This design was run with a modified .lib file in place of the original IHP SG13G2 PDK's. Gate delays, capacitances and power were changed (see the excerpt below), so these are not the results of the original IHP SG13G2. The PDK's .lef, .gds and wire RC files are unchanged.

===== config.mk =====
export PLATFORM = ihp-sg13g2
export DESIGN_NAME = fd_pipe_reg
export DESIGN_NICKNAME = d
export VERILOG_FILES = /design/src/rtl/fd_pipe_reg_pkg.sv /design/src/rtl/fd_pipe_reg_sat_counter.sv /design/src/rtl/fd_pipe_reg.sv
export SDC_FILE = /design/constraint.sdc
export NUM_CORES = 1
export LEC_CHECK = 0
export ABC_AREA = 1
export BUFFER_PORTS_ARGS = -buffer_cell sg13g2_buf_2
export CAP_MARGIN = 10
export CORE_MARGIN = 20
export CORE_UTILIZATION = 35
export DETAILED_ROUTE_END_ITERATION = 10
export GPL_ROUTABILITY_DRIVEN = 0
export LIB_FILES = /design/modified/sg13g2_stdcell_typ_1p20V_25C.lib
export PLACE_DENSITY = 0.56
export SLEW_MARGIN = 20
export SYNTH_ARGS = -nofsm -noshare
export SYNTH_HDL_FRONTEND = slang
export SYNTH_SLANG_ARGS = --single-unit

===== constraint.sdc =====
create_clock -name clk -period 8.1 [get_ports clk]
set_input_delay 0.81 -clock clk [delete_from_list [all_inputs] [get_ports clk]]
set_output_delay 0.81 -clock clk [all_outputs]
set_load 0.05 [all_outputs]

===== src/rtl/fd_pipe_reg_pkg.sv =====
// Shared definitions for the fetch/decode stage registers: default widths,
// the NOP encoding used for bubbles, and the common pipeline payload type.
package fd_pipe_reg_pkg;

  localparam int FD_PC_W   = 64;
  localparam int FD_INST_W = 32;

  // addi x0,x0,0 -- the canonical RISC-V NOP
  localparam logic [31:0] FD_NOP_INST = 32'h0000_0013;

  // Payload carried between stage registers; later stages reuse this shape.
  typedef struct packed {
    logic                 valid;
    logic [FD_PC_W-1:0]   pc;
    logic [FD_INST_W-1:0] inst;
  } pipe_payload_t;

endpackage


===== src/rtl/fd_pipe_reg_sat_counter.sv =====
// Saturating event counter: adds 0..3 per cycle and sticks at all-ones.
// Only reset clears it, so software never sees a wrapped value.
module sat_counter #(
  parameter int CNT_W = 16
) (
  input  logic             clk,
  input  logic             rst,
  input  logic [1:0]       inc,
  output logic [CNT_W-1:0] cnt
);

  logic [CNT_W-1:0] cnt_q;
  logic [CNT_W-1:0] cnt_d;
  logic [CNT_W+1:0] sum;

  // Widen by two bits so cnt + 3 can never overflow before the clamp.
  always_comb begin
    sum   = {2'b00, cnt_q} + {{CNT_W{1'b0}}, inc};
    cnt_d = sum[CNT_W-1:0];
    if (sum > {2'b00, {CNT_W{1'b1}}}) begin
      cnt_d = {CNT_W{1'b1}};
    end
  end

  // Counter register, cleared only by reset.
  always_ff @(posedge clk or posedge rst) begin
    if (rst) begin
      cnt_q <= '0;
    end else begin
      cnt_q <= cnt_d;
    end
  end

  assign cnt = cnt_q;

endmodule


===== src/rtl/fd_pipe_reg.sv =====
// Fetch-to-decode pipeline register with valid/ready intake, a one-entry
// skid slot that catches fetch data arriving during a hold, flush-to-bubble,
// and saturating counters for killed instructions and delivered bubbles.
module fd_pipe_reg
  import fd_pipe_reg_pkg::*;
#(
  parameter int                 PC_W     = FD_PC_W,
  parameter int                 INST_W   = FD_INST_W,
  parameter logic [INST_W-1:0]  NOP_INST = INST_W'(FD_NOP_INST),
  parameter int                 CNT_W    = 16
) (
  input  logic              clk,
  input  logic              rst,
  input  logic              in_valid,
  output logic              in_ready,
  input  logic [PC_W-1:0]   in_pc,
  input  logic [INST_W-1:0] in_inst,
  input  logic              stall,
  input  logic              waiting,
  input  logic              flush,
  output logic              out_valid,
  output logic [PC_W-1:0]   out_pc,
  output logic [INST_W-1:0] out_inst,
  output logic [CNT_W-1:0]  kill_cnt,
  output logic [CNT_W-1:0]  bubble_cnt
);

  logic              out_valid_q, out_valid_d;
  logic [PC_W-1:0]   out_pc_q,    out_pc_d;
  logic [INST_W-1:0] out_inst_q,  out_inst_d;
  logic              skid_valid_q, skid_valid_d;
  logic [PC_W-1:0]   skid_pc_q,    skid_pc_d;
  logic [INST_W-1:0] skid_inst_q,  skid_inst_d;

  logic       hold;
  logic       accept;
  logic [1:0] kill_inc;
  logic       bubble_evt;

  // Ready comes straight from the skid flop so upstream sees no comb path.
  assign in_ready = !skid_valid_q;
  assign hold     = stall | waiting;
  assign accept   = in_valid & in_ready;

  // Next-state selection: flush beats hold, hold beats advance.
  always_comb begin
    out_valid_d  = out_valid_q;
    out_pc_d     = out_pc_q;
    out_inst_d   = out_inst_q;
    skid_valid_d = skid_valid_q;
    skid_pc_d    = skid_pc_q;
    skid_inst_d  = skid_inst_q;
    kill_inc     = 2'd0;
    bubble_evt   = 1'b0;

    if (flush) begin
      out_valid_d  = 1'b0;
      out_inst_d   = NOP_INST;
      skid_valid_d = 1'b0;
      kill_inc     = {1'b0, out_valid_q} + {1'b0, skid_valid_q} + {1'b0, accept};
    end else if (hold) begin
      if (accept) begin
        skid_valid_d = 1'b1;
        skid_pc_d    = in_pc;
        skid_inst_d  = in_inst;
      end
    end else begin
      if (skid_valid_q) begin
        out_valid_d  = 1'b1;
        out_pc_d     = skid_pc_q;
        out_inst_d   = skid_inst_q;
        skid_valid_d = 1'b0;
      end else if (accept) begin
        out_valid_d = 1'b1;
        out_pc_d    = in_pc;
        out_inst_d  = in_inst;
      end else begin
        out_valid_d = 1'b0;
        out_inst_d  = NOP_INST;
        bubble_evt  = 1'b1;
      end
    end
  end

  // Output and skid registers; reset leaves an empty pipe showing a NOP.
  always_ff @(posedge clk or posedge rst) begin
    if (rst) begin
      out_valid_q  <= 1'b0;
      out_pc_q     <= '0;
      out_inst_q   <= NOP_INST;
      skid_valid_q <= 1'b0;
      skid_pc_q    <= '0;
      skid_inst_q  <= NOP_INST;
    end else begin
      out_valid_q  <= out_valid_d;
      out_pc_q     <= out_pc_d;
      out_inst_q   <= out_inst_d;
      skid_valid_q <= skid_valid_d;
      skid_pc_q    <= skid_pc_d;
      skid_inst_q  <= skid_inst_d;
    end
  end

  assign out_valid = out_valid_q;
  assign out_pc    = out_pc_q;
  assign out_inst  = out_inst_q;

  sat_counter #(.CNT_W(CNT_W)) u_kill_cnt (
    .clk (clk),
    .rst (rst),
    .inc (kill_inc),
    .cnt (kill_cnt)
  );

  sat_counter #(.CNT_W(CNT_W)) u_bubble_cnt (
    .clk (clk),
    .rst (rst),
    .inc ({1'b0, bubble_evt}),
    .cnt (bubble_cnt)
  );

endmodule


===== ihp-sg13g2_excerpts/config.mk =====
# From ihp-sg13g2/config.mk (excerpt)
# A value set with ?= is a default, which the design's own settings replace.
export DONT_USE_CELLS += \
sg13g2_lgcp_1 \
sg13g2_sighold \
sg13g2_slgcp_1 \
sg13g2_dfrbp_2
export IO_PLACER_V ?= Metal2
export IO_PLACER_H ?= Metal3
export MIN_ROUTING_LAYER    ?= Metal2
export MAX_ROUTING_LAYER    ?= Metal5

===== ihp-sg13g2_excerpts/tech.lef =====
# From ihp-sg13g2/lef/sg13g2_tech.lef (excerpt)
LAYER Metal1
  TYPE ROUTING ;
  DIRECTION HORIZONTAL ;
  PITCH 0.42 ;
  WIDTH 0.16 ;
END Metal1
LAYER Metal2
  TYPE ROUTING ;
  DIRECTION VERTICAL ;
  PITCH 0.48 ;
  WIDTH 0.20 ;
END Metal2
LAYER Metal3
  TYPE ROUTING ;
  DIRECTION HORIZONTAL ;
  PITCH 0.42 ;
  WIDTH 0.20 ;
END Metal3
LAYER Metal4
  TYPE ROUTING ;
  DIRECTION VERTICAL ;
  PITCH 0.48 ;
  WIDTH 0.20 ;
END Metal4
LAYER Metal5
  TYPE ROUTING ;
  DIRECTION HORIZONTAL ;
  PITCH 0.42 ;
  WIDTH 0.20 ;
END Metal5
# From ihp-sg13g2/lef/sg13g2_stdcell.lef (excerpt)
SITE CoreSite
  CLASS CORE ;
  SIZE 0.48 BY 3.78 ;
END CoreSite

===== ihp-sg13g2_excerpts/setRC.tcl =====
# From ihp-sg13g2/setRC.tcl (excerpt)
# Resistance in kohm and capacitance in pF, per um of wire. Final timing uses extracted values instead.
set_layer_rc -layer Metal2 -resistance 2.53519E-03 -capacitance 1.69121E-04
set_layer_rc -layer Metal3 -resistance 1.54329E-03 -capacitance 1.82832E-04
set_layer_rc -layer Metal4 -resistance 6.31424E-04 -capacitance 1.66454E-04
set_layer_rc -layer Metal5 -resistance 6.84051E-04 -capacitance 8.57431E-05
set_wire_rc -signal -resistance 2.07259E-03 -capacitance 1.73072E-04
set_wire_rc -clock -resistance 2.48603E-03 -capacitance 1.44812E-04

===== ihp-sg13g2_excerpts/modified/cells.lib =====
/* modified .lib (not the original values) */
/* Excerpt of the modified library that the flow read. Cells: for some kinds of gate, the type with
   the most instances after synthesis of the first run. Some cells of the worst setup path after
   layout of the first run are included. Some of that path's arcs have their delay table, with only
   the index points near the path's slews and loads. Further tables are examples, with their first
   few index points only. Everything else is left out. */
/* /design/modified/sg13g2_stdcell_typ_1p20V_25C.lib (modified) */
library (sg13g2_stdcell_typ_1p20V_25C) {
  delay_model : table_lookup;
  capacitive_load_unit (1,pf);
  leakage_power_unit : "1pW";
  time_unit : "1ns";
  voltage_unit : "1V";
  nom_voltage : 1.2;
  power_lut_template (POWER_7x7ds1) {
    variable_1 : input_transition_time;
    variable_2 : total_output_net_capacitance;
  }
  lu_table_template (TIMING_DELAY_7x7ds1) {
    variable_1 : input_net_transition;
    variable_2 : total_output_net_capacitance;
  }
  power_lut_template (passive_POWER_7x1ds1) {
    variable_1 : input_transition_time;
  }
  cell (sg13g2_a21o_1) {
    area : 12.7008;
    cell_leakage_power : 239.027;
    pin (X) {
      direction : "output";
      function : "((A1*A2)+B1)";
      max_capacitance : 0.3;
      timing () {
        related_pin : "A1";
        timing_sense : positive_unate;
        timing_type : combinational;
        cell_rise (TIMING_DELAY_7x7ds1) {
          index_1 ("0.0186, 0.0966, 0.174");
          index_2 ("0.001, 0.0234");
          values ( \
            "0.155076, 0.290803", \
            "0.223955, 0.359921", \
            "0.272769, 0.410892" \
          );
        }
      }
    }
    pin (A1) {
      direction : "input";
      capacitance : 0.00301651;
    }
    pin (A2) {
      direction : "input";
      capacitance : 0.00311615;
    }
    pin (B1) {
      direction : "input";
      capacitance : 0.00292111;
    }
  }
  cell (sg13g2_and3_1) {
    area : 12.7008;
    cell_leakage_power : 208.26;
    pin (X) {
      direction : "output";
      function : "(A*B*C)";
      max_capacitance : 0.3;
      timing () {
        related_pin : "A";
        timing_sense : positive_unate;
        timing_type : combinational;
        cell_rise (TIMING_DELAY_7x7ds1) {
          index_1 ("0.0186, 0.0966, 0.174");
          index_2 ("0.001, 0.0234, 0.039");
          values ( \
            "0.123164, 0.226746, 0.286975", \
            "0.166729, 0.271011, 0.331635", \
            "0.198443, 0.304828, 0.365482" \
          );
        }
      }
    }
    pin (A) {
      direction : "input";
      capacitance : 0.00273858;
    }
    pin (B) {
      direction : "input";
      capacitance : 0.00271556;
    }
    pin (C) {
      direction : "input";
      capacitance : 0.00272428;
    }
  }
  cell (sg13g2_buf_1) {
    area : 7.2576;
    cell_leakage_power : 237.182;
    pin (X) {
      direction : "output";
      function : "A";
      max_capacitance : 0.3;
      timing () {
        related_pin : "A";
        timing_sense : positive_unate;
        timing_type : combinational;
        cell_rise (TIMING_DELAY_7x7ds1) {
          index_1 ("0.0186, 0.0966");
          index_2 ("0.001, 0.0234, 0.039");
          values ( \
            "0.0969168, 0.224864, 0.309837", \
            "0.1618, 0.290995, 0.376106" \
          );
        }
      }
    }
    pin (A) {
      direction : "input";
      capacitance : 0.00228602;
    }
  }
  cell (sg13g2_dfrbpq_1) {
    area : 48.9888;
    cell_leakage_power : 990.401;
    pin (Q) {
      direction : "output";
      function : "IQ";
      max_capacitance : 0.3;
      timing () {
        related_pin : "CLK";
        timing_sense : non_unate;
        timing_type : rising_edge;
        cell_rise (TIMING_DELAY_7x7ds1) {
          index_1 ("0.0186, 0.0966");
          index_2 ("0.001, 0.0234");
          values ( \
            "0.27042, 0.383292", \
            "0.335418, 0.449284" \
          );
        }
      }
    }
    pin (CLK) {
      direction : "input";
      capacitance : 0.00332362;
      internal_power () {
        rise_power (passive_POWER_7x1ds1) {
          index_1 ("0.0186, 0.0966, 0.174");
          values ( \
            "0.00950025, 0.00916803, 0.00919073" \
          );
        }
      }
    }
    pin (D) {
      direction : "input";
      capacitance : 0.00170354;
    }
    pin (RESET_B) {
      direction : "input";
      capacitance : 0.00610399;
    }
    ff (IQ,IQN) {
      clear : "RESET_B'";
      clocked_on : "CLK";
      next_state : "D";
    }
  }
  cell (sg13g2_inv_1) {
    area : 5.4432;
    cell_leakage_power : 86.3144;
    pin (Y) {
      direction : "output";
      function : "!(A)";
      max_capacitance : 0.3;
      timing () {
        related_pin : "A";
        timing_sense : negative_unate;
        timing_type : combinational;
        cell_rise (TIMING_DELAY_7x7ds1) {
          index_1 ("0.3294, 0.6408");
          index_2 ("0.001, 0.0234");
          values ( \
            "0.078656, 0.272751", \
            "0.0966662, 0.369522" \
          );
        }
      }
    }
    pin (A) {
      direction : "input";
      capacitance : 0.0025807;
    }
  }
  cell (sg13g2_mux2_1) {
    area : 18.144;
    cell_leakage_power : 544.409;
    pin (X) {
      direction : "output";
      function : "(!S*A0)+(S*A1)";
      max_capacitance : 0.3;
      timing () {
        related_pin : "A0";
        timing_sense : positive_unate;
        timing_type : combinational;
        cell_rise (TIMING_DELAY_7x7ds1) {
          index_1 ("0.0186, 0.0966");
          index_2 ("0.001, 0.0234");
          values ( \
            "0.0832059, 0.157582", \
            "0.120608, 0.195335" \
          );
        }
      }
      internal_power () {
        related_pin : "S";
        rise_power (POWER_7x7ds1) {
          index_1 ("0.0186, 0.0966");
          index_2 ("0.001, 0.0234");
          values ( \
            "0.00980291, 0.010214", \
            "0.00970426, 0.0100945" \
          );
        }
      }
    }
    pin (A0) {
      direction : "input";
      capacitance : 0.00336447;
    }
    pin (A1) {
      direction : "input";
      capacitance : 0.00349038;
    }
    pin (S) {
      direction : "input";
      capacitance : 0.00611088;
    }
  }
  cell (sg13g2_nand2_1) {
    area : 7.2576;
    cell_leakage_power : 116.994;
    pin (Y) {
      direction : "output";
      function : "!(A*B)";
      max_capacitance : 0.3;
      internal_power () {
        related_pin : "B";
        rise_power (POWER_7x7ds1) {
          index_1 ("0.0186, 0.0966");
          index_2 ("0.001, 0.0234, 0.039");
          values ( \
            "0.00147698, 0.00158869, 0.00157", \
            "0.00136147, 0.00148561, 0.00148955" \
          );
        }
      }
    }
    pin (A) {
      direction : "input";
      capacitance : 0.00297251;
    }
    pin (B) {
      direction : "input";
      capacitance : 0.00306746;
    }
  }
  cell (sg13g2_nand3_1) {
    area : 9.072;
    pin (Y) {
      direction : "output";
      function : "!(A*B*C)";
      max_capacitance : 0.3;
      timing () {
        related_pin : "A";
        timing_sense : negative_unate;
        timing_type : combinational;
        cell_fall (TIMING_DELAY_7x7ds1) {
          index_1 ("0.0186, 0.0966, 0.174");
          index_2 ("0.001, 0.0234");
          values ( \
            "0.078634, 0.322635", \
            "0.124263, 0.388575", \
            "0.153283, 0.451669" \
          );
        }
      }
    }
    pin (A) {
      direction : "input";
      capacitance : 0.00296616;
    }
    pin (B) {
      direction : "input";
      capacitance : 0.00309977;
    }
    pin (C) {
      direction : "input";
      capacitance : 0.00306855;
    }
  }
  cell (sg13g2_nor2_1) {
    area : 7.2576;
    cell_leakage_power : 145.116;
    pin (Y) {
      direction : "output";
      function : "!(A+B)";
      max_capacitance : 0.3;
    }
    pin (A) {
      direction : "input";
      capacitance : 0.00325353;
    }
    pin (B) {
      direction : "input";
      capacitance : 0.00312339;
    }
  }
  cell (sg13g2_nor2b_2) {
    area : 12.7008;
    pin (Y) {
      direction : "output";
      function : "!(A+!B_N)";
      max_capacitance : 0.6;
      timing () {
        related_pin : "A";
        timing_sense : negative_unate;
        timing_type : combinational;
        cell_rise (TIMING_DELAY_7x7ds1) {
          index_1 ("0.0966, 0.174, 0.3294, 0.6408");
          index_2 ("0.001, 0.0468");
          values ( \
            "0.100558, 0.396396", \
            "0.120938, 0.462211", \
            "0.149257, 0.575581", \
            "0.18577, 0.746699" \
          );
        }
      }
    }
    pin (A) {
      direction : "input";
      capacitance : 0.00606867;
    }
    pin (B_N) {
      direction : "input";
      capacitance : 0.0028681;
    }
  }
  cell (sg13g2_o21ai_1) {
    area : 9.072;
    cell_leakage_power : 196.292;
    pin (Y) {
      direction : "output";
      function : "!((A1+A2)*B1)";
      max_capacitance : 0.3;
      timing () {
        related_pin : "A1";
        timing_sense : negative_unate;
        timing_type : combinational;
        cell_rise (TIMING_DELAY_7x7ds1) {
          index_1 ("0.0186, 0.0966, 0.174");
          index_2 ("0.001, 0.0234");
          values ( \
            "0.127667, 0.427128", \
            "0.182115, 0.489021", \
            "0.217518, 0.541991" \
          );
        }
      }
    }
    pin (A1) {
      direction : "input";
      capacitance : 0.00276467;
    }
    pin (A2) {
      direction : "input";
      capacitance : 0.00273929;
    }
    pin (B1) {
      direction : "input";
      capacitance : 0.0026319;
    }
  }
  cell (sg13g2_xnor2_1) {
    area : 14.5152;
    cell_leakage_power : 299.941;
    pin (Y) {
      direction : "output";
      function : "!(A^B)";
      max_capacitance : 0.3;
      timing () {
        related_pin : "B";
        timing_sense : non_unate;
        timing_type : combinational;
        cell_rise (TIMING_DELAY_7x7ds1) {
          index_1 ("0.174, 0.3294, 0.6408");
          index_2 ("0.001, 0.0234, 0.039");
          values ( \
            "0.0997102, 0.268032, 0.365704", \
            "0.125413, 0.332233, 0.43892", \
            "0.160321, 0.43064, 0.561004" \
          );
        }
      }
    }
    pin (A) {
      direction : "input";
      capacitance : 0.00477852;
    }
    pin (B) {
      direction : "input";
      capacitance : 0.00432506;
    }
  }
}

Results with the modified .lib:
* Use of the excerpt's cells after synthesis of the first run
** Cells by type
- dfrbpq_1 :: count 226, area 11071.5 um^2
- nand2_1 :: count 226, area 1640.2 um^2
- o21ai_1 :: count 169, area 1533.2 um^2
- inv_1 :: count 115, area 626.0 um^2
- mux2_1 :: count 92, area 1669.2 um^2
- buf_1 :: count 53, area 384.7 um^2
- a21o_1 :: count 32, area 406.4 um^2
- xnor2_1 :: count 20, area 290.3 um^2
- nor2_1 :: count 7, area 50.8 um^2
- nand3_1 :: count 5, area 45.4 um^2
- nor2b_2 :: count 3, area 38.1 um^2
- and3_1 :: count 1, area 12.7 um^2
- types not in the excerpt (11) :: count 48, area 557.0 um^2
- total :: count 997, area 18325.4 um^2

* Slew, load and delay along the final worst setup path of the first run
Extracted parasitics: loads include the wires, and delays are computed at the effective capacitance, not at the whole load.
** Launch
- Path kind :: reg-to-reg
- Launch clock arrival :: 0.6570 ns
** Arcs
- dfrbpq_1 :: pins CLK to Q, edges rise to rise, wire delay to the input 0.0000 ns, input transition 0.0574 ns, load capacitance 0.0062 pF, arc delay 0.3289 ns, output arrival 0.9859 ns
- buf_1 :: pins A to X, edges rise to rise, wire delay to the input 0.0000 ns, input transition 0.0617 ns, load capacitance 0.0363 pF, arc delay 0.3314 ns, output arrival 1.3174 ns
- inv_2 :: pins A to Y, edges rise to fall, wire delay to the input 0.0004 ns, input transition 0.2989 ns, load capacitance 0.0115 pF, arc delay 0.1074 ns, output arrival 1.4252 ns
- nand2_2 :: pins A to Y, edges fall to rise, wire delay to the input 0.0000 ns, input transition 0.0803 ns, load capacitance 0.0209 pF, arc delay 0.1291 ns, output arrival 1.5544 ns
- nand3_1 :: pins A to Y, edges rise to fall, wire delay to the input 0.0000 ns, input transition 0.1090 ns, load capacitance 0.0168 pF, arc delay 0.3188 ns, output arrival 1.8732 ns
- xnor2_1 :: pins B to Y, edges fall to rise, wire delay to the input 0.0004 ns, input transition 0.3015 ns, load capacitance 0.0094 pF, arc delay 0.1960 ns, output arrival 2.0696 ns
- nand3_1 :: pins B to Y, edges rise to fall, wire delay to the input 0.0000 ns, input transition 0.1552 ns, load capacitance 0.0039 pF, arc delay 0.2014 ns, output arrival 2.2710 ns
- nand2_1 :: pins A to Y, edges fall to rise, wire delay to the input 0.0000 ns, input transition 0.1327 ns, load capacitance 0.0184 pF, arc delay 0.2213 ns, output arrival 2.4923 ns
- nand4_1 :: pins A to Y, edges rise to fall, wire delay to the input 0.0004 ns, input transition 0.1872 ns, load capacitance 0.0143 pF, arc delay 0.4034 ns, output arrival 2.8960 ns
- inv_1 :: pins A to Y, edges fall to rise, wire delay to the input 0.0002 ns, input transition 0.3634 ns, load capacitance 0.0035 pF, arc delay 0.1034 ns, output arrival 2.9997 ns
- nand4_1 :: pins A to Y, edges rise to fall, wire delay to the input 0.0000 ns, input transition 0.0952 ns, load capacitance 0.0112 pF, arc delay 0.3001 ns, output arrival 3.2998 ns
- nor2b_2 :: pins A to Y, edges fall to rise, wire delay to the input 0.0001 ns, input transition 0.2949 ns, load capacitance 0.0132 pF, arc delay 0.2520 ns, output arrival 3.5519 ns
- nand4_1 :: pins A to Y, edges rise to fall, wire delay to the input 0.0001 ns, input transition 0.2206 ns, load capacitance 0.0114 pF, arc delay 0.3724 ns, output arrival 3.9244 ns
- nor2b_2 :: pins A to Y, edges fall to rise, wire delay to the input 0.0001 ns, input transition 0.3309 ns, load capacitance 0.0139 pF, arc delay 0.2697 ns, output arrival 4.1941 ns
- nand4_1 :: pins A to Y, edges rise to fall, wire delay to the input 0.0001 ns, input transition 0.2280 ns, load capacitance 0.0319 pF, arc delay 0.7017 ns, output arrival 4.8960 ns
- buf_1 :: pins A to X, edges fall to fall, wire delay to the input 0.0002 ns, input transition 0.6827 ns, load capacitance 0.0353 pF, arc delay 0.5219 ns, output arrival 5.4182 ns
- nand2_1 :: pins A to Y, edges fall to rise, wire delay to the input 0.0003 ns, input transition 0.2359 ns, load capacitance 0.0042 pF, arc delay 0.1385 ns, output arrival 5.5569 ns
** End of the path
- Arrival time :: 5.5569 ns
- Required time :: 8.5157 ns
- Path slack :: 2.9588 ns

Results with the modified .lib:
==> out/results.tsv, run 1 <==
stage	metric	value	unit
sta	final worst slack	2.96	ns
routing	drc violations	0	
synthesis	Compound-Gate Fraction of Synth Area	10.6	%
routing	Metal2 wire length	18.5	mm
flow_run	maxcap violations	0	
worst_setup_path	R2R Path End	u_kill_cnt.cnt[5]	
worst_setup_path	Data required, critical path	8.52	ns
cells_and_area	P&R area growth vs syn	23.1	%
clocking	CTS sink cnt	226	
power	Power Internal	2400	µW
cells_and_area	Register Area	0.0111	mm²
cells_and_area	Multi-input gate area	0.00617	mm²
power	VDD IR-drop max	1.71	mV
worst_setup_path	CP arrival	5.56	ns
sta	fmax	195	MHz
sta	Worst-Margin Slew	1.58	ns
clocking	worst-case clock buffer depth	3	
routing	vias per cell	5.63	
synthesis	post-synthesis sequential area ratio	60.4	%
synthesis	largest cells by area after synthesis	dfrbpq_1, mux2_1, nand2_1	
die	row count	59	
worst_hold_path	hold path startpoint	in_inst[24]	
clocking	CTS Hold Buffers Added	0	
routing	vias after detailed routing	7486	
die	num ports	232	
synthesis	post-synthesis simple-gate area fraction	11.7	%
routing	max layer used	Metal4	
routing	WL final	37.2	mm
cells_and_area	ratio of cells with drive above 1 in the final layout	23.5	%
worst_hold_path	classification of the worst-slack hold path	input pin to register	
sta	Final Hold Vio Count	0	
clocking	Clk Latency, worst-skew pair	0.67	ns
synthesis	post-synthesis area per instance	18.4	µm²
synthesis	top_reg_cell synth	dfrbpq_1	
global_route	largest net degree at the start of global routing	9	
power	PwrDens	142	mW/mm²
synthesis	FF+latch count, synth	226	
synthesis	syn nets	1099	
synthesis	synthesized area	0.0183	mm²
synthesis	XOR/XNOR Fraction of Synth Area	2.22	%
synthesis	Mapped Cells	997	
global_route	first-pass GRT wire length	56.8	mm
placed_design	worst slack, placed	2.27	ns
clocking	CTS buffer count	38	
worst_setup_path	critical path launch point type	register	
routing	First DRT Iteration DRCs	228	
worst_hold_path	worst hold path cell count	2	
clocking	CTS clk-pin slew, worst paths	0.06	ns
power	Clk network pwr share	33.4	%
synthesis	dominant combinational cell family by area after synthesis	simple AND/OR/NAND/NOR gates	
worst_setup_path	Setup crit end kind	register	
sta	clk_skew	0.0185	ns
clocking	CTS resizes	0	
global_route	GR Overflow Total	0	
die	CORE AREA	0.0510	mm²
routing	Pre-antenna DRT Iters	4	
sta	Fin Hold WS	0.453	ns
clocking	CTS tree	built	
die	n_taps	0	
sta	TNS Setup	0	ns
worst_setup_path	R2R depth	16	
worst_setup_path	reg2reg setup slack	2.96	ns
die	Die Wd	269	µm
worst_setup_path	Crit Path Max Fanout	8	
routing	Post-DRT Antenna Nets	0	
global_route	initial antenna violation count	0	
routing	length of routed Metal3 wiring	18.6	mm
power	Comb pwr share	16.8	%
clocking	CTS Root Cell	buf_8	
power	sw power	793	µW
outcome	status	finished clean	
synthesis	number of distinct library cells after synthesis	23	
synthesis	cell taking the most area after synthesis	dfrbpq_1	
synthesis	YS warnings	1	
power	Reg power frac	49.7	%
power	Leakage	3.71	µW
cells_and_area	Fill cells	3022	
worst_hold_path	Hold Path End	skid_inst_q[24]	
worst_setup_path	Crit Reg-Reg Startpoint	skid_valid_q	
placed_design	Final HPWL DP	29.2	mm
synthesis	Post-synth top cells	dfrbpq_1, nand2_1, o21ai_1	
die	Initial Util	36.0	%
sta	fin. max-slew vios	0	
cells_and_area	# diodes	0	
sta	Final min period	5.14	ns
synthesis	area fraction of the dominant cell type after synthesis	60.4	%
sta	max-fanout violation count	0	
cells_and_area	nets	1429	
sta	# setup viols final	0	
clocking	setup bufs post-CTS	0	
worst_setup_path	critical path class	register to register	
sta	RSZ-0062 raised after global routing	no	
sta	worst rel slew slack	36.9	%
routing	WL Metal4	120	µm
die	Die Area	0.0723	mm²
sta	Final Cycle Share	63.5	%
global_route	GRT Total Usage	6.69	%
clocking	htree depth	3	
global_route	vias in the first global route	8133	
routing	WL/cell	28.0	µm
die	die height	269	µm
synthesis	mux cell area share after synthesis	9.11	%
power	sw frac	24.8	%
placed_design	IO Port Bufs	231	
-- through the flow --
stage	area [µm²]	util, %	std cells	total power, µW
2_1_floorplan	18300	-	997	1990
3_3_place_gp	20900	41.0	1287	2160
3_5_place_dp	20900	41.0	1287	2160
4_1_cts	22600	44.3	1329	3220
5_1_grt	22600	44.3	1329	3310
6_report	22600	44.3	1329	3200
-- cell type report --
| type | count | share of cell area [%] |
|---|---|---|
| Clock buffer | 41 | 7.37 |
| Clock inverter | 1 | 0.0804 |
| Inverter | 117 | 2.84 |
| Multi-Input combinational cell | 597 | 27.3 |
| Sequential cell | 226 | 49.1 |
| Timing Repair Buffer | 347 | 13.3 |
-- registers in the layout (all words and copies together) (netlist names) --
name / flops
u_bubble_cnt.cnt: 16
out_pc: 64
out_inst: 32
skid_inst_q: 32
u_kill_cnt.cnt: 16
skid_valid_q: 1
out_valid: 1
skid_pc_q: 64
-- cell usage in the layout (no fill, tap or decap), drive strengths merged --
cell and count:
and2 1, nand2 243, nand4 5, nand2b 5, xor2 8, nor2 12
inv 118, dfrbpq 226, nor2b 3, o21ai 169, xnor2 20, a21o 32
nand3 5, mux2 92, buf 388, and3 1, nor3 1
-- routing by layer --
| metal | vias up | global-route usage (%) |
|---|---|---|
| Metal1 | 4053 | - |
| Metal2 | 3407 | 14.7 |
| Metal3 | 26 | 12.3 |
| Metal4 | 0 | 0 |
| Metal5 | - | 0 |
-- cells by family (layout without fill, tap and decap cells) --
logic type                count (synthesis)  after routing
and+or+nand+nor                         276            276
DFF                                     226            226
AOI/OAI and AO/OA                       201            201
buffers and inverters                   174            506
muxes                                    92             92
xor gates and xnor gates                 28             28
-- power by group through the flow --
stage               Sequential [µW]  Combinational (µW)  Clock (µW)
detailed placement             1610                 546           0
CTS                            1600                 546        1080
floorplan                      1820                 178           0
finish                         1590                 539        1070
global route                   1610                 578        1120
global placement               1610                 542           0
-- worst max path at each step --
stage | start | endpoint | slack [ns] | cells after the start
2_1_floorplan | rst | out_inst[0] | 0.39 | 1
3_3_place_gp | flush | u_bubble_cnt.cnt[2] | 2.45 | 19
3_5_place_dp | flush | u_bubble_cnt.cnt[3] | 2.27 | 19
4_1_cts | skid_valid_q | u_kill_cnt.cnt[5] | 2.95 | 16
5_1_grt | skid_valid_q | u_kill_cnt.cnt[5] | 2.45 | 16
6_report | skid_valid_q | u_kill_cnt.cnt[5] | 2.96 | 16
-- worst max-delay path, cell delays in order (launching register included) --
cell and delay [ns]:
dfrbpq_1 0.33, buf_1 0.33, inv_2 0.11, nand2_2 0.13
nand3_1 0.32, xnor2_1 0.20, nand3_1 0.20, nand2_1 0.22
nand4_1 0.40, inv_1 0.10, nand4_1 0.30, nor2b_2 0.25
nand4_1 0.37, nor2b_2 0.27, nand4_1 0.70, buf_1 0.52
nand2_1 0.14
Note: power is estimated with default switching activity, not from simulation.
==> run 2, diff against run 1 <==
--- a/config.mk
+++ b/config.mk
@@ -13,7 +13,7 @@
 export DETAILED_ROUTE_END_ITERATION = 10
 export GPL_ROUTABILITY_DRIVEN = 0
 export LIB_FILES = /design/modified/sg13g2_stdcell_typ_1p20V_25C.lib
-export PLACE_DENSITY = 0.56
+export PLACE_DENSITY = 0.54
 export SLEW_MARGIN = 20
 export SYNTH_ARGS = -nofsm -noshare
 export SYNTH_HDL_FRONTEND = slang
==> constraint.sdc (replaced) <==
create_clock -name clk -period 5.3 [get_ports clk]
set_input_delay 0.53 -clock clk [delete_from_list [all_inputs] [get_ports clk]]
set_output_delay 0.53 -clock clk [all_outputs]
set_load 0.05 [all_outputs]
Results with the modified .lib:
==> run 2 against run 1 <==
Non-clock buffer count up 13. Combinational power is 53% higher. Largest power group unchanged. Sequential share of layout area shrank 0.16 points. Critical path type unchanged. Critical endpoint is now u_bubble_cnt.cnt[2]. Largest cell class unchanged. Sequential power rose by 53%. Global-route usage rose by 0.17 points. Highest routed layer is now Metal5.
==> out/results.tsv, run 2 (synthesized netlist as in run 1, its figures left out) <==
stage	metric	value	unit
outcome	status	finished clean	
placed_design	IO Port Bufs	231	
worst_setup_path	Setup crit end kind	register	
flow_run	maxcap violations	0	
clocking	CTS sink cnt	226	
routing	First DRT Iteration DRCs	184	
global_route	largest net degree at the start of global routing	9	
sta	max-fanout violation count	0	
sta	clk_skew	0.0184	ns
routing	Metal2 wire length	19.0	mm
sta	TNS Setup	0	ns
cells_and_area	nets	1442	
worst_setup_path	critical path class	register to register	
global_route	initial antenna violation count	0	
routing	vias after detailed routing	7498	
worst_setup_path	worst stage delay on the critical path	0.43	ns
routing	Post-DRT Antenna Nets	0	
clocking	CTS buffer count	38	
routing	Pre-antenna DRT Iters	5	
die	CORE AREA	0.0510	mm²
cells_and_area	Fill cells	3080	
global_route	first-pass GRT wire length	58.1	mm
global_route	GR Overflow Total	0	
routing	length of routed Metal3 wiring	18.7	mm
die	Initial Util	36.0	%
sta	fin. max-slew vios	0	
cells_and_area	ratio of cells with drive above 1 in the final layout	23.0	%
cells_and_area	# diodes	0	
placed_design	Final HPWL DP	29.8	mm
clocking	CTS clk-pin slew, worst paths	0.06	ns
global_route	GRT Total Usage	6.85	%
worst_setup_path	Data required, critical path	5.74	ns
clocking	CTS Hold Buffers Added	0	
routing	vias per cell	5.59	
worst_setup_path	critical path launch point type	register	
sta	RSZ-0062 raised after global routing	no	
worst_setup_path	slowest cell on the critical path	buf_2	
die	die height	269	µm
sta	Final min period	4.68	ns
clocking	CTS tree	built	
worst_setup_path	most used cell, CP	nand2_2	
sta	Final Hold Vio Count	0	
worst_setup_path	cell family with most CP delay	simple AND/OR/NAND/NOR gates	
power	Pwr Total	4890	µW
worst_setup_path	CP arrival	5.12	ns
sta	fmax	214	MHz
clocking	htree depth	3	
power	PwrDens	216	mW/mm²
worst_setup_path	critical-path cell list	inv_2 -> nand2_2 -> nor3_2 -> nand2_2 -> nor2_2 -> nand4_1 -> nor2_2 -> nand2_2 -> nor2b_2 -> nand2_2 -> nor2_2 -> nand2_2 -> nor2_2 -> nand2_2 -> nor2_2 -> nand2_2 -> buf_2 -> nand2_1	
sta	worst rel slew slack	67.3	%
die	n_taps	0	
clocking	setup bufs post-CTS	0	
sta	Worst-Margin Slew	0.820	ns
power	Leakage	3.68	µW
cells_and_area	most common cell after layout, fill and taps aside	buf_2	
die	num ports	232	
die	Die Wd	269	µm
worst_setup_path	worst path bufs/invs	2	
clocking	worst-case clock buffer depth	3	
global_route	vias in the first global route	8348	
power	VDD IR-drop max	4.94	mV
clocking	Clk Latency, worst-skew pair	0.67	ns
routing	WL/cell	28.2	µm
sta	# setup viols final	0	
worst_hold_path	classification of the worst-slack hold path	input pin to register	
die	row count	59	
worst_setup_path	Crit Path Max Fanout	8	
routing	WL final	37.9	mm
cells_and_area	leading cell types in the layout, fill and taps excluded	buf_2, nand2_1, dfrbpq_1	
clocking	CTS Root Cell	buf_8	
routing	WL Metal4	152	µm
routing	drc violations	0	
clocking	CTS resizes	0	
sta	Final Cycle Share	88.3	%
die	Die Area	0.0723	mm²
cells_and_area	P&R area growth vs syn	23.5	%
[run 2: changes by cell type in the layout (fill, tap and decap cells not counted), sizes merged]
cell	before	now
buf	388	401
[run 2: path summary, 6_finish.rpt]
path	startpoint	end	slack [ns]	depth (start not counted)
max	skid_valid_q	u_bubble_cnt.cnt[2]	0.62	18
min	in_inst[21]	skid_inst_q[21]	0.15	2
max reg2reg	skid_valid_q	u_bubble_cnt.cnt[2]	0.62	18
min reg2reg	out_pc[27]	out_pc[27]	0.50	1
max in group asynchronous	rst	skid_inst_q[23]	3.10	5
min in group asynchronous	rst	skid_pc_q[59]	0.62	3
[run 2: power breakdown]
part | internal (µW) | total (µW) | switching (µW)
sequential | 2310 | 2430 | 122
clock | 1080 | 1630 | 556
combinational | 290 | 824 | 534
[run 2: worst register-to-register path: cells and delay by family, from the launching register on]
family | cells | stage delay, ns
AND/OR/NAND/NOR | 16 | 3.56
buffers and inverters | 2 | 0.51
flip-flops | 1 | 0.39
[run 2: area by class of cell]
type / count / area, µm² / share of cell area (%)
timing repair buffer: 360 / 3070 / 13.6
clock buffer: 41 / 1660 / 7.35
multi-input combinational: 597 / 6170 / 27.2
inverter: 117 / 642 / 2.84
clock inverter: 1 / 18.1 / 0.0802
sequential: 226 / 11100 / 48.9
[run 2: routing by layer]
| layer | up-vias | share of wire [%] | track usage (%) |
|---|---|---|---|
| Metal5 | - | 0.0026 | 0 |
| Metal2 | 3380 | 50 | 15.5 |
| Metal3 | 35 | 49 | 12.2 |
| Metal1 | 4081 | - | - |
| Metal4 | 2 | 0.40 | 0 |
[run 2: through the flow]
stage / setup WS (ns) / cells / utilization (%) / hold WS (ns) / cell area, µm²
after floorplan: 0.964 / 997 / - / 0.466 / 18300
after global placement: 0.299 / 1300 / 41.1 / 0.481 / 21000
after detailed placement: 0.213 / 1300 / 41.1 / 0.481 / 21000
after CTS: 0.556 / 1342 / 44.4 / 0.109 / 22600
after global routing: 0.0902 / 1342 / 44.4 / 0.0809 / 22600
final: 0.618 / 1342 / 44.4 / 0.152 / 22600
